Note: the PDK is modified. The flow below ran on IHP SG13G2 with a modified .lib file, in which the cells' delays, pin capacitances and power were randomly rescaled. The results are therefore not those of the original IHP SG13G2. The other PDK files (.lef, .gds, wire RC) are unchanged.

[src/rtl/branch_predict_ctrl_pkg.sv]
// ============================================================================
// Module      : branch_predict_ctrl_pkg
// Description : Shared constants for the branch prediction controller:
//               PC source encodings, 2-bit counter states, branch opcodes,
//               default table geometry and the saturating update helper.
// Revision    : 1.0 - initial release
// ============================================================================
`default_nettype none

package branch_predict_ctrl_pkg;

  // Default history-table geometry
  localparam int INDEX_W_DEF = 4;
  localparam int CNT_W_DEF   = 2;

  // PC source select encodings
  localparam logic [1:0] PCSEL_SEQ      = 2'b00;  // PC+4
  localparam logic [1:0] PCSEL_PRED     = 2'b01;  // IF predicted target
  localparam logic [1:0] PCSEL_TARGET   = 2'b10;  // EX branch target
  localparam logic [1:0] PCSEL_FALLTHRU = 2'b11;  // EX_PC+4

  // Saturating counter states
  localparam logic [1:0] SNT = 2'b00;
  localparam logic [1:0] WNT = 2'b01;
  localparam logic [1:0] WT  = 2'b10;
  localparam logic [1:0] ST  = 2'b11;

  // Conditional branch opcodes
  localparam logic [5:0] OP_BLTZ = 6'h01;
  localparam logic [5:0] OP_BEQ  = 6'h04;
  localparam logic [5:0] OP_BNE  = 6'h05;
  localparam logic [5:0] OP_BLEZ = 6'h06;
  localparam logic [5:0] OP_BGTZ = 6'h07;

  // Move a counter one step toward the resolved direction, saturating at the ends
  function automatic logic [1:0] sat_update(input logic [1:0] cnt, input logic taken);
    logic [1:0] nxt;
    nxt = cnt;
    if (taken && (cnt != ST))
      nxt = cnt + 2'd1;
    else if (!taken && (cnt != SNT))
      nxt = cnt - 2'd1;
    return nxt;
  endfunction

endpackage

`default_nettype wire

[src/rtl/branch_predict_ctrl_bht_2bit.sv]
// ============================================================================
// Module      : bht_2bit
// Description : Branch history table of 2-bit saturating counters. One
//               combinational read port, one synchronous update port.
//               A same-cycle read of the entry being written returns the
//               old value.
// Revision    : 1.0 - initial release
// ============================================================================
`default_nettype none

module bht_2bit
  import branch_predict_ctrl_pkg::*;
#(
  parameter int INDEX_W = INDEX_W_DEF,
  parameter int CNT_W   = CNT_W_DEF
) (
  input  logic               clk,
  input  logic               reset,
  input  logic [INDEX_W-1:0] rd_idx,
  output logic [CNT_W-1:0]   rd_cnt,
  input  logic               wr_en,
  input  logic [INDEX_W-1:0] wr_idx,
  input  logic               wr_taken
);

  localparam int DEPTH = 1 << INDEX_W;

  logic [CNT_W-1:0] r_cnt [DEPTH];

  // Counter array: all entries weakly-not-taken on reset, saturating update on resolve
  always_ff @(posedge clk or negedge reset) begin
    if (!reset) begin
      for (int i = 0; i < DEPTH; i++)
        r_cnt[i] <= WNT;
    end else if (wr_en) begin
      r_cnt[wr_idx] <= sat_update(r_cnt[wr_idx], wr_taken);
    end
  end

  assign rd_cnt = r_cnt[rd_idx];

endmodule

`default_nettype wire

[src/rtl/branch_predict_ctrl.sv]
// ============================================================================
// Module      : branch_predict_ctrl
// Description : Branch prediction and flush controller for the 5-stage
//               pipeline. Predicts in IF from a 2-bit BHT, tracks the
//               prediction through ID to EX, resolves against
//               Branch_hazard, selects the PC source and flushes IF/ID and
//               ID/EX on a misprediction.
//               Optional macro BRANCH_STATS_EN adds branch/mispredict
//               statistics counters.
// Revision    : 1.0 - initial release
// ============================================================================
`default_nettype none

module branch_predict_ctrl
  import branch_predict_ctrl_pkg::*;
#(
  parameter int INDEX_W = INDEX_W_DEF,
  parameter int CNT_W   = CNT_W_DEF
) (
  input  logic        clk,
  input  logic        reset,
  input  logic [31:0] IF_PC,
  input  logic        IF_is_branch,
  input  logic        ID_stall,
  input  logic        EX_is_branch,
  input  logic [31:0] EX_PC,
  input  logic        Branch_hazard,
  output logic [1:0]  PC_sel,
  output logic        IF_pred_taken,
  output logic        IF_ID_flush,
  output logic        ID_EX_flush,
`ifdef BRANCH_STATS_EN
  output logic [31:0] stat_branches,
  output logic [31:0] stat_mispredicts,
`endif
  output logic        mispredict
);

  logic [CNT_W-1:0] w_rd_cnt;
  logic             w_resolve;
  logic             w_mispredict;
  logic             r_id_valid;
  logic             r_id_pred;
  logic             r_ex_valid;
  logic             r_ex_pred;
  logic             w_unused;

  // Only the word-index bits of the PCs address the table
  assign w_unused = ^{IF_PC[31:INDEX_W+2], IF_PC[1:0], EX_PC[31:INDEX_W+2], EX_PC[1:0]};

  bht_2bit #(
    .INDEX_W (INDEX_W),
    .CNT_W   (CNT_W)
  ) u_bht (
    .clk      (clk),
    .reset    (reset),
    .rd_idx   (IF_PC[INDEX_W+1:2]),
    .rd_cnt   (w_rd_cnt),
    .wr_en    (w_resolve),
    .wr_idx   (EX_PC[INDEX_W+1:2]),
    .wr_taken (Branch_hazard)
  );

  assign IF_pred_taken = IF_is_branch & w_rd_cnt[CNT_W-1];
  // A predecoded branch that EX does not decode as one is dropped silently
  assign w_resolve     = r_ex_valid & EX_is_branch;
  assign w_mispredict  = w_resolve & (Branch_hazard != r_ex_pred);
  assign mispredict    = w_mispredict;

  // PC source and flush control; a mispredict overrides the IF prediction
  always_comb begin
    PC_sel      = PCSEL_SEQ;
    IF_ID_flush = 1'b0;
    ID_EX_flush = 1'b0;
    if (w_mispredict) begin
      PC_sel      = Branch_hazard ? PCSEL_TARGET : PCSEL_FALLTHRU;
      IF_ID_flush = 1'b1;
      ID_EX_flush = 1'b1;
    end else if (IF_pred_taken) begin
      PC_sel = PCSEL_PRED;
    end
  end

  // Prediction tracking IF->ID->EX; mispredict wipes both stages and beats a stall
  always_ff @(posedge clk or negedge reset) begin
    if (!reset) begin
      r_id_valid <= 1'b0;
      r_id_pred  <= 1'b0;
      r_ex_valid <= 1'b0;
      r_ex_pred  <= 1'b0;
    end else if (w_mispredict) begin
      r_id_valid <= 1'b0;
      r_ex_valid <= 1'b0;
    end else begin
      r_ex_valid <= r_id_valid & ~ID_stall;
      r_ex_pred  <= r_id_pred;
      if (!ID_stall) begin
        r_id_valid <= IF_is_branch;
        r_id_pred  <= IF_pred_taken;
      end
    end
  end

`ifdef BRANCH_STATS_EN
  logic [31:0] r_stat_branches;
  logic [31:0] r_stat_mispredicts;

  // Resolved-branch and mispredict counters, free-running with wrap
  always_ff @(posedge clk or negedge reset) begin
    if (!reset) begin
      r_stat_branches    <= '0;
      r_stat_mispredicts <= '0;
    end else begin
      if (w_resolve)
        r_stat_branches <= r_stat_branches + 32'd1;
      if (w_mispredict)
        r_stat_mispredicts <= r_stat_mispredicts + 32'd1;
    end
  end

  assign stat_branches    = r_stat_branches;
  assign stat_mispredicts = r_stat_mispredicts;
`endif

endmodule

`default_nettype wire
[config.mk]
export PLATFORM = ihp-sg13g2
export DESIGN_NAME = branch_predict_ctrl
export DESIGN_NICKNAME = d
export VERILOG_FILES = /design/src/rtl/branch_predict_ctrl_pkg.sv /design/src/rtl/branch_predict_ctrl_bht_2bit.sv /design/src/rtl/branch_predict_ctrl.sv
export SDC_FILE = /design/constraint.sdc
export NUM_CORES = 1
export LEC_CHECK = 0
export BUFFER_PORTS_ARGS = -buffer_cell sg13g2_buf_2
export CAP_MARGIN = 20
export CORE_MARGIN = 20
export CORE_UTILIZATION = 40
export CTS_CLUSTER_SIZE = 4
export DETAILED_ROUTE_END_ITERATION = 10
export GPL_TIMING_DRIVEN = 0
export LIB_FILES = /design/modified/sg13g2_stdcell_typ_1p20V_25C.lib
export PLACE_DENSITY_LB_ADDON = 0.12
export SYNTH_ARGS = -nofsm -noshare
export SYNTH_HDL_FRONTEND = slang
export SYNTH_SLANG_ARGS = --single-unit
[constraint.sdc]
create_clock -name clk -period 0.9 [get_ports clk]
set_input_delay 0.18 -clock clk [delete_from_list [all_inputs] [get_ports clk]]
set_output_delay 0.18 -clock clk [all_outputs]
set_load 0.02 [all_outputs]
[ihp-sg13g2_excerpts/config.mk]
# Excerpt of ihp-sg13g2/config.mk
# The design's config.mk overrides what is set with ?=.
export DONT_USE_CELLS += \
sg13g2_lgcp_1 \
sg13g2_sighold \
sg13g2_slgcp_1 \
sg13g2_dfrbp_2
export CORE_MARGIN ?= 17.5
export PLACE_DENSITY ?= 0.65
export MIN_ROUTING_LAYER    ?= Metal2
export MAX_ROUTING_LAYER    ?= Metal5
[ihp-sg13g2_excerpts/tech.lef]
# Excerpt of ihp-sg13g2/lef/sg13g2_tech.lef
LAYER Metal2
  TYPE ROUTING ;
  DIRECTION VERTICAL ;
  PITCH 0.48 ;
  WIDTH 0.20 ;
END Metal2
LAYER Metal3
  TYPE ROUTING ;
  DIRECTION HORIZONTAL ;
  PITCH 0.42 ;
  WIDTH 0.20 ;
END Metal3
LAYER Metal4
  TYPE ROUTING ;
  DIRECTION VERTICAL ;
  PITCH 0.48 ;
  WIDTH 0.20 ;
END Metal4
LAYER Metal5
  TYPE ROUTING ;
  DIRECTION HORIZONTAL ;
  PITCH 0.42 ;
  WIDTH 0.20 ;
END Metal5
# Excerpt of ihp-sg13g2/lef/sg13g2_stdcell.lef
SITE CoreSite
  CLASS CORE ;
  SIZE 0.48 BY 3.78 ;
END CoreSite
[ihp-sg13g2_excerpts/setRC.tcl]
# Excerpt of ihp-sg13g2/setRC.tcl
# kohm/um and pF/um, for estimates until the routed wires are extracted.
set_layer_rc -layer Metal2 -resistance 2.53519E-03 -capacitance 1.69121E-04
set_layer_rc -layer Metal3 -resistance 1.54329E-03 -capacitance 1.82832E-04
set_layer_rc -layer Metal4 -resistance 6.31424E-04 -capacitance 1.66454E-04
set_layer_rc -layer Metal5 -resistance 6.84051E-04 -capacitance 8.57431E-05
set_wire_rc -signal -resistance 2.07259E-03 -capacitance 1.73072E-04
set_wire_rc -clock -resistance 2.48603E-03 -capacitance 1.44812E-04
[ihp-sg13g2_excerpts/modified/cells.lib]
/* modified .lib (not the original values) */
/* An excerpt, not the whole library; the values are the modified ones that the flow read. Cells:
   for some kinds of gate, the type with the most instances after synthesis of the first run. It
   also covers part of the worst setup path after synthesis of the first run. Some of that path's
   arcs have their delay table, with only the index points near the path's slews and loads. Of an
   arc's conditions, only those that set its delay on the path are kept. Further tables are
   examples, with their first few index points only. Other cells, attributes and tables are omitted.
   */
/* /design/modified/sg13g2_stdcell_typ_1p20V_25C.lib (modified) */
library (sg13g2_stdcell_typ_1p20V_25C) {
  delay_model : table_lookup;
  capacitive_load_unit (1,pf);
  leakage_power_unit : "1pW";
  time_unit : "1ns";
  voltage_unit : "1V";
  input_threshold_pct_fall : 50;
  input_threshold_pct_rise : 50;
  nom_voltage : 1.2;
  output_threshold_pct_fall : 50;
  output_threshold_pct_rise : 50;
  slew_lower_threshold_pct_fall : 20;
  slew_lower_threshold_pct_rise : 20;
  slew_upper_threshold_pct_fall : 80;
  slew_upper_threshold_pct_rise : 80;
  power_lut_template (POWER_7x7ds1) {
    variable_1 : input_transition_time;
    variable_2 : total_output_net_capacitance;
  }
  lu_table_template (TIMING_DELAY_7x7ds1) {
    variable_1 : input_net_transition;
    variable_2 : total_output_net_capacitance;
  }
  power_lut_template (passive_POWER_7x1ds1) {
    variable_1 : input_transition_time;
  }
  cell (sg13g2_a22oi_1) {
    area : 10.8486;
    cell_leakage_power : 102.76;
    pin (Y) {
      direction : "output";
      function : "!((A1*A2)+(B1*B2))";
      max_capacitance : 0.3;
      timing () {
        related_pin : "A2";
        timing_sense : negative_unate;
        timing_type : combinational;
        when : "(A1 * B1)";
        cell_rise (TIMING_DELAY_7x7ds1) {
          index_1 ("0.0186, 0.0966");
          index_2 ("0.001, 0.0234");
          values ( \
            "0.0613914, 0.19217", \
            "0.0914372, 0.225951" \
          );
        }
      }
    }
    pin (A1) {
      direction : "input";
      capacitance : 0.00391055;
    }
    pin (A2) {
      direction : "input";
      capacitance : 0.00390057;
    }
    pin (B1) {
      direction : "input";
      capacitance : 0.00382772;
    }
    pin (B2) {
      direction : "input";
      capacitance : 0.00379939;
    }
  }
  cell (sg13g2_and2_1) {
    area : 9.072;
    cell_leakage_power : 79.8138;
    pin (X) {
      direction : "output";
      function : "(A*B)";
      max_capacitance : 0.3;
      timing () {
        related_pin : "A";
        timing_sense : positive_unate;
        timing_type : combinational;
        cell_rise (TIMING_DELAY_7x7ds1) {
          index_1 ("0.0186, 0.0966, 0.174");
          index_2 ("0.001, 0.0234");
          values ( \
            "0.0437563, 0.0891541", \
            "0.0650016, 0.111042", \
            "0.0789433, 0.125529" \
          );
        }
      }
    }
    pin (A) {
      direction : "input";
      capacitance : 0.00264426;
    }
    pin (B) {
      direction : "input";
      capacitance : 0.00263756;
    }
  }
  cell (sg13g2_buf_1) {
    area : 7.2576;
    cell_leakage_power : 76.1187;
    pin (X) {
      direction : "output";
      function : "A";
      max_capacitance : 0.3;
      timing () {
        related_pin : "A";
        timing_sense : positive_unate;
        timing_type : combinational;
        cell_rise (TIMING_DELAY_7x7ds1) {
          index_1 ("0.0186, 0.0966, 0.174");
          index_2 ("0.001, 0.0234, 0.039");
          values ( \
            "0.0347906, 0.0807205, 0.111224", \
            "0.058082, 0.10446, 0.135012", \
            "0.0726516, 0.119545, 0.15004" \
          );
        }
      }
    }
    pin (A) {
      direction : "input";
      capacitance : 0.00242183;
    }
  }
  cell (sg13g2_dfrbpq_1) {
    area : 48.9888;
    cell_leakage_power : 520.726;
    pin (Q) {
      direction : "output";
      function : "IQ";
      max_capacitance : 0.3;
      timing () {
        related_pin : "CLK";
        timing_sense : non_unate;
        timing_type : rising_edge;
        cell_rise (TIMING_DELAY_7x7ds1) {
          index_1 ("0.0186, 0.0966");
          index_2 ("0.001, 0.0234");
          values ( \
            "0.171943, 0.243712", \
            "0.213271, 0.285672" \
          );
        }
      }
    }
    pin (CLK) {
      direction : "input";
      capacitance : 0.00373907;
      internal_power () {
        rise_power (passive_POWER_7x1ds1) {
          index_1 ("0.0186, 0.0966, 0.174");
          values ( \
            "0.00994212, 0.00959445, 0.00961821" \
          );
        }
      }
    }
    pin (D) {
      direction : "input";
      capacitance : 0.00191649;
    }
    pin (RESET_B) {
      direction : "input";
      capacitance : 0.00686699;
    }
    ff (IQ,IQN) {
      clear : "RESET_B'";
      clocked_on : "CLK";
      next_state : "D";
    }
  }
  cell (sg13g2_inv_1) {
    area : 5.4432;
    cell_leakage_power : 51.6626;
    pin (Y) {
      direction : "output";
      function : "!(A)";
      max_capacitance : 0.3;
      timing () {
        related_pin : "A";
        timing_sense : negative_unate;
        timing_type : combinational;
        cell_rise (TIMING_DELAY_7x7ds1) {
          index_1 ("0.0186, 0.0966");
          index_2 ("0.001, 0.0234, 0.039");
          values ( \
            "0.0146009, 0.0602768, 0.0909773", \
            "0.0282817, 0.0904391, 0.122363" \
          );
        }
      }
    }
    pin (A) {
      direction : "input";
      capacitance : 0.0028101;
    }
  }
  cell (sg13g2_mux2_1) {
    area : 18.144;
    cell_leakage_power : 162.584;
    pin (X) {
      direction : "output";
      function : "(!S*A0)+(S*A1)";
      max_capacitance : 0.3;
      timing () {
        related_pin : "A0";
        timing_sense : positive_unate;
        timing_type : combinational;
        cell_rise (TIMING_DELAY_7x7ds1) {
          index_1 ("0.0186, 0.0966");
          index_2 ("0.001, 0.0234, 0.039");
          values ( \
            "0.0544337, 0.103091, 0.133675", \
            "0.0789026, 0.127789, 0.15844" \
          );
        }
      }
      internal_power () {
        related_pin : "S";
        rise_power (POWER_7x7ds1) {
          index_1 ("0.0186, 0.0966, 0.174");
          index_2 ("0.001, 0.0234, 0.039");
          values ( \
            "0.00943984, 0.00983566, 0.00986426", \
            "0.00934485, 0.0097206, 0.00978134", \
            "0.0093124, 0.00961452, 0.00967858" \
          );
        }
      }
    }
    pin (A0) {
      direction : "input";
      capacitance : 0.00278055;
    }
    pin (A1) {
      direction : "input";
      capacitance : 0.00288461;
    }
    pin (S) {
      direction : "input";
      capacitance : 0.00505031;
    }
  }
  cell (sg13g2_nand2_1) {
    area : 7.2576;
    cell_leakage_power : 59.3093;
    pin (Y) {
      direction : "output";
      function : "!(A*B)";
      max_capacitance : 0.3;
      timing () {
        related_pin : "A";
        timing_sense : negative_unate;
        timing_type : combinational;
        cell_rise (TIMING_DELAY_7x7ds1) {
          index_1 ("0.0186, 0.0966, 0.174");
          index_2 ("0.001, 0.0234, 0.039");
          values ( \
            "0.0215821, 0.0825173, 0.123591", \
            "0.0415203, 0.123037, 0.165576", \
            "0.0514703, 0.155143, 0.202762" \
          );
        }
      }
    }
    pin (A) {
      direction : "input";
      capacitance : 0.0026262;
    }
    pin (B) {
      direction : "input";
      capacitance : 0.00271009;
    }
  }
  cell (sg13g2_nor2_1) {
    area : 7.2576;
    cell_leakage_power : 85.4112;
    pin (Y) {
      direction : "output";
      function : "!(A+B)";
      max_capacitance : 0.3;
      timing () {
        related_pin : "A";
        timing_sense : negative_unate;
        timing_type : combinational;
        cell_rise (TIMING_DELAY_7x7ds1) {
          index_1 ("0.0186, 0.0966, 0.174");
          index_2 ("0.001, 0.0234");
          values ( \
            "0.0293635, 0.121042", \
            "0.0459274, 0.142828", \
            "0.0549276, 0.161837" \
          );
        }
      }
      internal_power () {
        related_pin : "B";
        rise_power (POWER_7x7ds1) {
          index_1 ("0.0186, 0.0966");
          index_2 ("0.001, 0.0234, 0.039");
          values ( \
            "0.00139557, 0.0016566, 0.00165816", \
            "0.00134345, 0.00149835, 0.00152054" \
          );
        }
      }
    }
    pin (A) {
      direction : "input";
      capacitance : 0.00422655;
    }
    pin (B) {
      direction : "input";
      capacitance : 0.00405749;
    }
  }
  cell (sg13g2_o21ai_1) {
    area : 9.072;
    cell_leakage_power : 101.312;
    pin (Y) {
      direction : "output";
      function : "!((A1+A2)*B1)";
      max_capacitance : 0.3;
      timing () {
        related_pin : "A1";
        timing_sense : negative_unate;
        timing_type : combinational;
        cell_rise (TIMING_DELAY_7x7ds1) {
          index_1 ("0.0186, 0.0966, 0.174");
          index_2 ("0.001, 0.0234");
          values ( \
            "0.0447838, 0.14983", \
            "0.0638834, 0.171541", \
            "0.0763023, 0.190123" \
          );
        }
      }
    }
    pin (A1) {
      direction : "input";
      capacitance : 0.00431558;
    }
    pin (A2) {
      direction : "input";
      capacitance : 0.00427597;
    }
    pin (B1) {
      direction : "input";
      capacitance : 0.00410833;
    }
  }
  cell (sg13g2_or2_1) {
    area : 9.072;
    cell_leakage_power : 57.4475;
    pin (X) {
      direction : "output";
      function : "(A+B)";
      max_capacitance : 0.3;
      timing () {
        related_pin : "A";
        timing_sense : positive_unate;
        timing_type : combinational;
        cell_fall (TIMING_DELAY_7x7ds1) {
          index_1 ("0.0966, 0.174, 0.3294");
          index_2 ("0.001, 0.0234");
          values ( \
            "0.119646, 0.183807", \
            "0.139743, 0.205553", \
            "0.168888, 0.238047" \
          );
        }
      }
    }
    pin (A) {
      direction : "input";
      capacitance : 0.00241938;
    }
    pin (B) {
      direction : "input";
      capacitance : 0.00225118;
    }
  }
  cell (sg13g2_xnor2_1) {
    area : 14.5152;
    cell_leakage_power : 124.651;
    pin (Y) {
      direction : "output";
      function : "!(A^B)";
      max_capacitance : 0.3;
      timing () {
        related_pin : "A";
        timing_sense : non_unate;
        timing_type : combinational;
        cell_rise (TIMING_DELAY_7x7ds1) {
          index_1 ("0.0186, 0.0966");
          index_2 ("0.001, 0.0234");
          values ( \
            "0.0582038, 0.199464", \
            "0.0876734, 0.233884" \
          );
        }
      }
    }
    pin (A) {
      direction : "input";
      capacitance : 0.00528448;
    }
    pin (B) {
      direction : "input";
      capacitance : 0.00478301;
    }
  }
}
# results with the modified .lib
## After elaboration in Yosys (flattened, before gate mapping)

Cells that the tools add are included.

| word-level totals | value |
|---|---|
| flip-flop bits (word level) | 36 |
| output and inout port bits | 6 |
| logic and storage cells | 61 |

| operators by class | value |
|---|---|
| add/subtract/negate cells | 2 |
| $lt $le $gt $ge | 3 |
| eq/ne operators | 3 |
| mux-type cells | 19 |
| bitwise logic cells | 8 |
| reduce and logical (&&, ||, !) cells | 6 |

Operator list:

| operator | number |
|---|---|
| $bwmux 32 | 1 |
| $mux 2 | 9 |
| $bmux 2 s4 | 2 |
| $ge 5x5->1 const B | 2 |
| $not 4->5 | 2 |
| $demux 2 s4 | 1 |
| $mux 1 | 6 |
| $lt 5x1->1 const B | 1 |
| $and 1x1->1 | 4 |
| $logic_and 1x1->1 | 3 |
| $add 2x1->2 const B | 1 |
| $ne 2x1->1 const B | 1 |
| $ne 2x2->1 const B | 1 |
| $not 1->1 | 2 |
| $reduce_and 2->1 | 1 |
| $reduce_bool 2->1 | 1 |
| $sub 2x1->2 const B | 1 |
| $logic_not 1->1 | 1 |
| $ne 1x1->1 | 1 |

## Depth between registers and ports, before layout

Gate-level depths: netlist of the first run.

| depth | value |
|---|---|
| word-level depth | 10 |
| mapped depth | 8 |

## Modules after synthesis

Synthesis of the first run repeated with hierarchy kept, for this count alone.

| second synthesis, totals | value |
|---|---|
| cell total of the unflattened synthesis | 160 |
| area, all modules | 3708.6 um2 |

Modules (own cells, without submodules):

| module | instances | cells an instance | area each (um2) | seq. area each (um2) |
|---|---|---|---|---|
| bht_2bit | 1 | 140 | 3343.9 | 1567.6 |
| branch_predict_ctrl | 1 | 20 | 364.7 | 196.0 |

## Worst setup path after synthesis of the first run

OpenSTA, ideal clock, no wires.

| path | value |
|---|---|
| kind | register to output |
| start | register u_bht.r_cnt[15] (netlist bit) |
| end | output PC_sel[0] |
| arrival time | 0.783 ns |
| required time | 0.720 ns |
| setup slack | -0.063 ns |
| cell stages (with the launch flop) | 6 |
| buffers on the path | 0 |
| path through | dfrbpq_1 > mux4_1 > mux2_1 > a22oi_1 > or2_1 > a22oi_1 |

| on the way | value |
|---|---|
| word-level cells in the longest chain between the ends | 6 |

RTL lines:

| what | RTL line | text |
|---|---|---|
| from (decl) | branch_predict_ctrl_bht_2bit.sv:28 | `logic [CNT_W-1:0] r_cnt [DEPTH];` |
| from (signal, indexed assignment) | branch_predict_ctrl_bht_2bit.sv:36 | `r_cnt[wr_idx] <= sat_update(r_cnt[wr_idx], wr_taken);` |
| $bmux 2 s4 | branch_predict_ctrl_bht_2bit.sv:40 | `assign rd_cnt = r_cnt[rd_idx];` |
| $mux 2 (implied by the code) (2 in series) | branch_predict_ctrl_bht_2bit.sv:40 |  |
| $and 1x1->1 | branch_predict_ctrl.sv:64 | `assign IF_pred_taken = IF_is_branch & w_rd_cnt[CNT_W-1];` |
| $mux 1 | branch_predict_ctrl.sv:79 | `end else if (IF_pred_taken) begin` |
| $mux 2 | branch_predict_ctrl.sv:75 | `if (w_mispredict) begin` |
| to (decl) | branch_predict_ctrl.sv:28 | `output logic [1:0] PC_sel,` |

No other way between the ends. The select of a mux whose other input is x is not followed.

## Worst setup path after layout of the first run

| path | value |
|---|---|
| start | register u_bht.r_cnt[23] (netlist bit) |
| end | output PC_sel[0] |

Same word-level chain as after synthesis.

## Cells and area after synthesis of the first run, for the excerpt's cell types

Cells by type:

| cell type | number | total area (um2) |
|---|---|---|
| mux2_1 | 44 | 798.3 |
| dfrbpq_1 | 36 | 1763.6 |
| nor2_1 | 22 | 159.7 |
| nand2_1 | 5 | 36.3 |
| a22oi_1 | 4 | 43.4 |
| or2_1 | 4 | 36.3 |
| buf_1 | 4 | 29.0 |
| inv_1 | 4 | 21.8 |
| o21ai_1 | 3 | 27.2 |
| and2_1 | 2 | 18.1 |
| xnor2_1 | 1 | 14.5 |
| other types (16) | 53 | 1008.8 |
| all cells | 182 | 3957.1 |

## Cell delays on the worst setup path before layout of the first run

OpenSTA, ideal clock, no wires.

| start of the path | value |
|---|---|
| kind | register to output |
| clock arrival at the launching flip-flop | 0.0000 ns |

Arcs:

| cell type | timing arc | edges | input slew (ns) | fanout | load capacitance (pF) | arc delay (ns) | arrival at the output (ns) |
|---|---|---|---|---|---|---|---|
| dfrbpq_1 | CLK->Q | rise->rise | 0.0000 | 4 | 0.0114 | 0.1952 | 0.1952 |
| mux4_1 | A2->X | rise->rise | 0.0627 | 1 | 0.0028 | 0.1177 | 0.3130 |
| mux2_1 | A0->X | rise->rise | 0.0243 | 1 | 0.0040 | 0.0627 | 0.3757 |
| a22oi_1 | A2->Y | rise->fall | 0.0249 | 4 | 0.0127 | 0.1009 | 0.4766 |
| or2_1 | A->X | fall->fall | 0.0994 | 1 | 0.0038 | 0.1285 | 0.6051 |
| a22oi_1 | A2->Y | fall->rise | 0.0306 | 1 | 0.0200 | 0.1774 | 0.7825 |

| end of the path | value |
|---|---|
| arrival time | 0.7825 ns |
| required time | 0.7200 ns |
| setup slack | -0.0625 ns |

# results with the modified .lib
==> flow_metrics.tcl, run 1 <==
set metrics [dict create \
    setup.worst_path.start_class "flip-flop" \
    netSwitchingPower_uw 996.1 \
    numPlacedInstances 209 \
    slowest_stage "dfrbpq_1" \
    clk_root_buffer_cell "buf_4" \
    htreeDepth 3 \
    critPathRequiredTime_ns 0.72 \
    crit_path_max_incr_delay_ns 0.22 \
    rsz0062_at_grt "yes" \
    comb_power_share_pct 20.1 \
    violations "setup timing" \
    avgRoutedWirePerCell_um 31.46 \
    cpLargestDelayFamily "flip-flops" \
    p_int_uw 3187 \
    drive_above_1_share_pct 35.04 \
    core_area_um2 9344 \
    die_w_um 139.5 \
    cp.arrival_ns 0.97 \
    die_y_um 139.5 \
    max_cap_violations 0 \
    timing.fmax_mhz 867.4 \
    ios 76 \
    synth_area_um2 3957 \
    insertion_delay_ns 0.16 \
    ys.warnings.count 1 \
    path_class "reg2out" \
    ctsHoldBuffers 0 \
    swShare_pct 23.81 \
    setup_viol 20 \
    grt_first_pass_wirelength_um 12090 \
    cts_max_path_buffers 2 \
    setup_slack_ns -0.2529 \
    dp_hpwl_um 5834 \
    ys_seq_area_share_pct 44.57 \
    drcViolationCount 0 \
    path_clk_slew_ns 0.03 \
    status "finished with violations" \
    ys_ff_latch 36 \
    nNetsFinal 319 \
    grt_use_total_pct 5.668 \
    p_clk_share_pct 21.5 \
    dr.pass1.iters 4 \
    globalRouteOverflowTotal 0 \
    pre_cts_ws_ns -0.2817 \
    ys_dominant_reg_cell "dfrbpq_1" \
    first_iter_violations 96 \
    path_common_cell "a22oi_1" \
    netlist_instances 182 \
    hp-class "in2reg" \
    route.vias.total 1735 \
    fill_cells 534 \
    p_per_area_nw_per_um2 869.8 \
    fp-row-count 25 \
    final_cell_mix "mux2_1, buf_1, buf_2" \
    fp.dieArea_um2 19450 \
    place_congestion 0.5222 \
    cts_sinks 36 \
    slew_headroom_pct 91.57 \
    syn_avg_cell_area_um2 21.74 \
    ir_drop_mv 5.532 \
    grt_max_degree 9 \
    crit_buf_inv 1 \
    antenna_found_initial 0 \
    worstMarginPinSlew_ns 0.2113 \
    layout_worst_path_cycle_share_pct 128.1 \
    synth_cell_types 27 \
    cp-end-kind "primary output" \
    slew_violations 0 \
    worst-path-max-fanout 3 \
    grt_pass1_vias 1788 \
    drv_fanout 0 \
    finalHoldViolCount 0 \
    final_common_cell "mux2_1" \
    skew_ns 0.005599 \
    path_cells "mux4_1 -> mux2_1 -> a22oi_1 -> or2_1 -> a22oi_1 -> buf_2" \
    p_leak_uw 0.2137 \
    io_buffers 16 \
    min_period_ns 1.153 \
    vias_per_cell 6.831 \
    start_util_pct 42.35 \
    cts_buffers 9 \
    tapCellCount 0 \
    cts_tree "done" \
    synth_nets 252 \
    fin_cells 254 \
    syn2layout_area_growth_pct 21.55 \
    ant_nets 0 \
    drt-total-wl_um 7991 \
    n_antenna_cell 0 \
    seqPwrFrac_pct 58.4 \
]
-- cells in the mapped netlist (2+ instances only) --
master	count	area share (%)
nand2b_1	3	0.69
buf_4	2	0.73
dfrbpq_1	36	45
mux2_1	44	20
nand4_1	4	1.1
nor2_1	22	4.0
inv_1	4	0.55
nand2_2	2	0.55
mux4_1	11	11
mux2_2	3	1.5
or2_1	4	0.92
buf_1	4	0.73
buf_16	2	2.3
a22oi_1	4	1.1
nand2_1	5	0.92
nor4_1	11	3.0
buf_8	3	1.8
nor2b_1	4	0.92
a21oi_1	3	0.69
o21ai_1	3	0.69
and2_1	2	0.46
-- power groups by stage --
stage | logic, µW | registers, µW | clock network, µW
5_1_grt | 905 | 2470 | 973
2_1_floorplan | 556 | 2380 | 0
3_3_place_gp | 692 | 2430 | 0
6_report | 842 | 2440 | 899
4_1_cts | 772 | 2440 | 914
3_5_place_dp | 717 | 2440 | 0
-- area by class of cell --
cell class                 instances  area, µm²  area share [%]
buffer                            11      223.2           4.640
clock buffer                      16      210.5           4.376
inverter                           5      34.47          0.7167
multi-input combinational        130       1998           41.53
sequential                        36       1798           37.38
timing repair buffer              56      546.1           11.35
-- worst reg2reg max path: stages (launching register included) --
cell and delay [ns]:
dfrbpq_1 0.22, mux4_1 0.15, nand2_2 0.06, a22oi_1 0.10, nand4_1 0.13, buf_4 0.09
mux2_1 0.08
-- final timing paths --
path                                        startpoint                          end  slack (ns)  cells past startpoint
max in group asynchronous                        reset   u_bht.r_cnt[0]$_DFFE_PN1P_        0.22                      3
min                                           ID_stall       r_id_valid$_DFFE_PN0P_        0.19                      4
max                        u_bht.r_cnt[23]$_DFFE_PN0P_                    PC_sel[0]       -0.25                      6
min reg2reg                     r_id_valid$_DFFE_PN0P_         r_ex_valid$_DFF_PN0_        0.28                      1
min in group asynchronous                        reset   u_bht.r_cnt[3]$_DFFE_PN0P_        0.20                      1
max reg2reg                u_bht.r_cnt[12]$_DFFE_PN1P_  u_bht.r_cnt[26]$_DFFE_PN1P_       -0.06                      6
-- state kept, by name (all words and copies together) (netlist names) --
register and count:
r_ex_pred 1, r_ex_valid 1, r_id_pred 1, r_id_valid 1, u_bht.r_cnt 32
-- what timing repair did --
item | CTS | global route
pin swaps | 11 | 7
gates resized for setup | 23 | 19
hold endpoints to repair | 0 | 0
setup buffers | 13 | 16
endpoints found under the setup margin | 39 | 33
-- per-stage QoR --
stage | total power [µW] | area, µm² | setup TNS (ns) | util (%) | hold WS (ns)
finish | 4184 | 4810 | -1.201 | 51.48 | 0.1902
floorplan | 2936 | 3961 | -0.04278 | - | 0.2569
detailed placement | 3154 | 4186 | -9.278 | 44.80 | 0.2685
CTS | 4125 | 4607 | -0.8662 | 49.30 | 0.1808
global placement | 3123 | 4106 | -3.503 | 43.94 | 0.2662
global route | 4344 | 4810 | -2.396 | 51.48 | 0.1883
-- cell families (layout without fill, tap and decap cells) --
logic type | count (synthesis) | in the layout | share of synthesized area, %
buffers and inverters | 16 | 88 | 6.373
AND/OR/NAND/NOR | 60 | 60 | 13.57
XOR/XNOR | 1 | 1 | 0.3668
flip-flops | 36 | 36 | 44.57
multiplexers | 58 | 58 | 32.28
AO/OA/AOI/OAI | 11 | 11 | 2.839
-- metal layers --
metal	wire (µm)	GRT usage, %	share of wire, %
Metal2	3787	13.33	47
Metal4	419	0	5.2
Metal5	0	0	0
Metal3	3785	9.746	47
No activity file was read; power rests on OpenSTA's default activity.
==> run 2: changes to the inputs <==
--- a/config.mk
+++ b/config.mk
@@ -9,7 +9,6 @@
 export CAP_MARGIN = 20
 export CORE_MARGIN = 20
 export CORE_UTILIZATION = 40
-export CTS_CLUSTER_SIZE = 4
 export DETAILED_ROUTE_END_ITERATION = 10
 export GPL_TIMING_DRIVEN = 0
 export LIB_FILES = /design/modified/sg13g2_stdcell_typ_1p20V_25C.lib
==> constraint.sdc (replaced) <==
create_clock -name clk -period 1.4 [get_ports clk]
set_input_delay 0.28 -clock clk [delete_from_list [all_inputs] [get_ports clk]]
set_output_delay 0.28 -clock clk [all_outputs]
set_load 0.02 [all_outputs]
# results with the modified .lib
==> flow_metrics.tcl, run 2 (synthesis results as in run 1) <==
set metrics [dict create \
    status "complete, no violations" \
    regMostFlops "u_bht.r_cnt" \
    slew_violations 0 \
    min_period_ns 1.332 \
    fin_area_um2 4394 \
    hp-start "r_id_valid$_DFFE_PN0P_" \
    path_cells "mux4_1 -> mux2_1 -> a22oi_1 -> or2_1 -> a22oi_1 -> buf_2" \
    ir_drop_mv 2.947 \
    setup_viol 0 \
    path_class "reg2out" \
    dr.pass1.iters 4 \
    crit_buf_inv 1 \
    pre_cts_ws_ns -0.06821 \
    io_buffers 16 \
    path_clk_slew_ns 0.03 \
    syn2layout_area_growth_pct 11.05 \
    slowest_stage "dfrbpq_1" \
    path_common_cell "a22oi_1" \
    grt_first_pass_wirelength_um 11430 \
    tns_ns 0 \
    cts_sinks 36 \
    n_antenna_cell 0 \
    r2r_slack_ns 0.39 \
    cts_max_path_buffers 2 \
    ant_nets 0 \
    hold_ws_ns 0.2785 \
    critPathRequiredTime_ns 1.12 \
    ios 76 \
    cp_num_cells 6 \
    critPathCapture "PC_sel[0]" \
    reg2reg_depth 6 \
    r2r_start "u_bht.r_cnt[27]$_DFFE_PN0P_" \
    dp_hpwl_um 5867 \
    p_leak_uw 0.2241 \
    p_per_area_nw_per_um2 584.9 \
    finalHoldViolCount 0 \
    hp-class "reg2reg" \
    layout_worst_path_cycle_share_pct 95.15 \
    worstMarginPinSlew_ns 0.3236 \
    tapCellCount 0 \
    fp.dieArea_um2 19450 \
    register_area_um2 1765 \
    htreeDepth 3 \
    multiInputGateArea_um2 1941 \
    skew_ns 0.004164 \
    timing.fmax_mhz 750.7 \
    drcViolationCount 0 \
    fill_cells 551 \
    cts_tree "done" \
    cpLargestDelayFamily "flip-flops" \
    r2r-end "u_bht.r_cnt[30]$_DFFE_PN1P_" \
    max_cap_violations 0 \
    worst-path-max-fanout 4 \
    largest_reg_flops 32 \
    cts_buffers 9 \
    cp.arrival_ns 1.05 \
    finalPower_uw 2570 \
    die_y_um 139.5 \
    first_iter_violations 84 \
    avgRoutedWirePerCell_um 33.12 \
    setup_slack_ns 0.06791 \
    drt-total-wl_um 7452 \
    ctsHoldBuffers 0 \
    place_congestion 0.5220 \
    slew_headroom_pct 87.10 \
    drive_above_1_share_pct 20.00 \
    clk_root_buffer_cell "buf_4" \
    final_common_cell "mux2_1" \
    start_util_pct 42.35 \
    insertion_delay_ns 0.16 \
    crit_path_max_incr_delay_ns 0.23 \
    setup.worst_path.start_class "flip-flop" \
    grt_pass1_vias 1646 \
    core_area_um2 9344 \
    drv_fanout 0 \
    cp-startpoint "u_bht.r_cnt[25]$_DFFE_PN0P_" \
    die_w_um 139.5 \
    grt_max_degree 9 \
    route.vias.total 1595 \
    cp-end-kind "primary output" \
    antenna_found_initial 0 \
    final_cell_mix "mux2_1, dfrbpq_1, nor2_1" \
    nNetsFinal 293 \
    placed_area_um2 4189 \
    vias_per_cell 7.089 \
    globalRouteOverflowTotal 0 \
    grt_use_total_pct 5.429 \
    fp-row-count 25 \
    rsz0062_at_grt "no" \
]
[run 2: what timing repair did]
| action | CTS | global route |
|---|---|---|
| gates resized for setup | 0 | 1 |
| setup endpoints to repair | 0 | 1 |
| setup buffers | 0 | 2 |
[run 2: per-stage QoR]
stage	cells	utilization [%]
3_5_place_dp	210	44.84
6_report	225	47.03
2_1_floorplan	182	-
5_1_grt	225	47.03
3_3_place_gp	198	43.90
4_1_cts	223	46.85
[run 2: layout make-up]
class / count / share of cell area (%)
Clock buffer: 13 / 4.294
Inverter: 5 / 0.7432
Sequential cell: 36 / 40.17
Timing Repair Buffer: 30 / 5.615
Buffer: 11 / 4.996
Multi-Input combinational cell: 130 / 44.18
[run 2: how the worst min path moves through the flow]
stage,endpoint,slack [ns],cells after the start
after detailed placement,r_ex_valid$_DFF_PN0_,0.27,1
after global placement,r_ex_valid$_DFF_PN0_,0.27,1
final,r_ex_valid$_DFF_PN0_,0.28,1
after CTS,r_id_valid$_DFFE_PN0P_,0.28,4
after global routing,r_id_valid$_DFFE_PN0P_,0.28,4
after floorplan,r_ex_valid$_DFF_PN0_,0.26,1
[run 2: metal layers]
metal / vias to the layer above / global-route usage, % / wire [µm]
Metal2: 760 / 12.71 / 3665
Metal4: 0 / 0 / 181
Metal1: 792 / - / -
Metal3: 43 / 9.384 / 3606
Metal5: - / 0 / 0
[run 2: power by group]
group,internal [µW],switching (µW),total [µW]
Sequential,1460,91.0,1560
Clock,248,301,549
Combinational,258,208,466
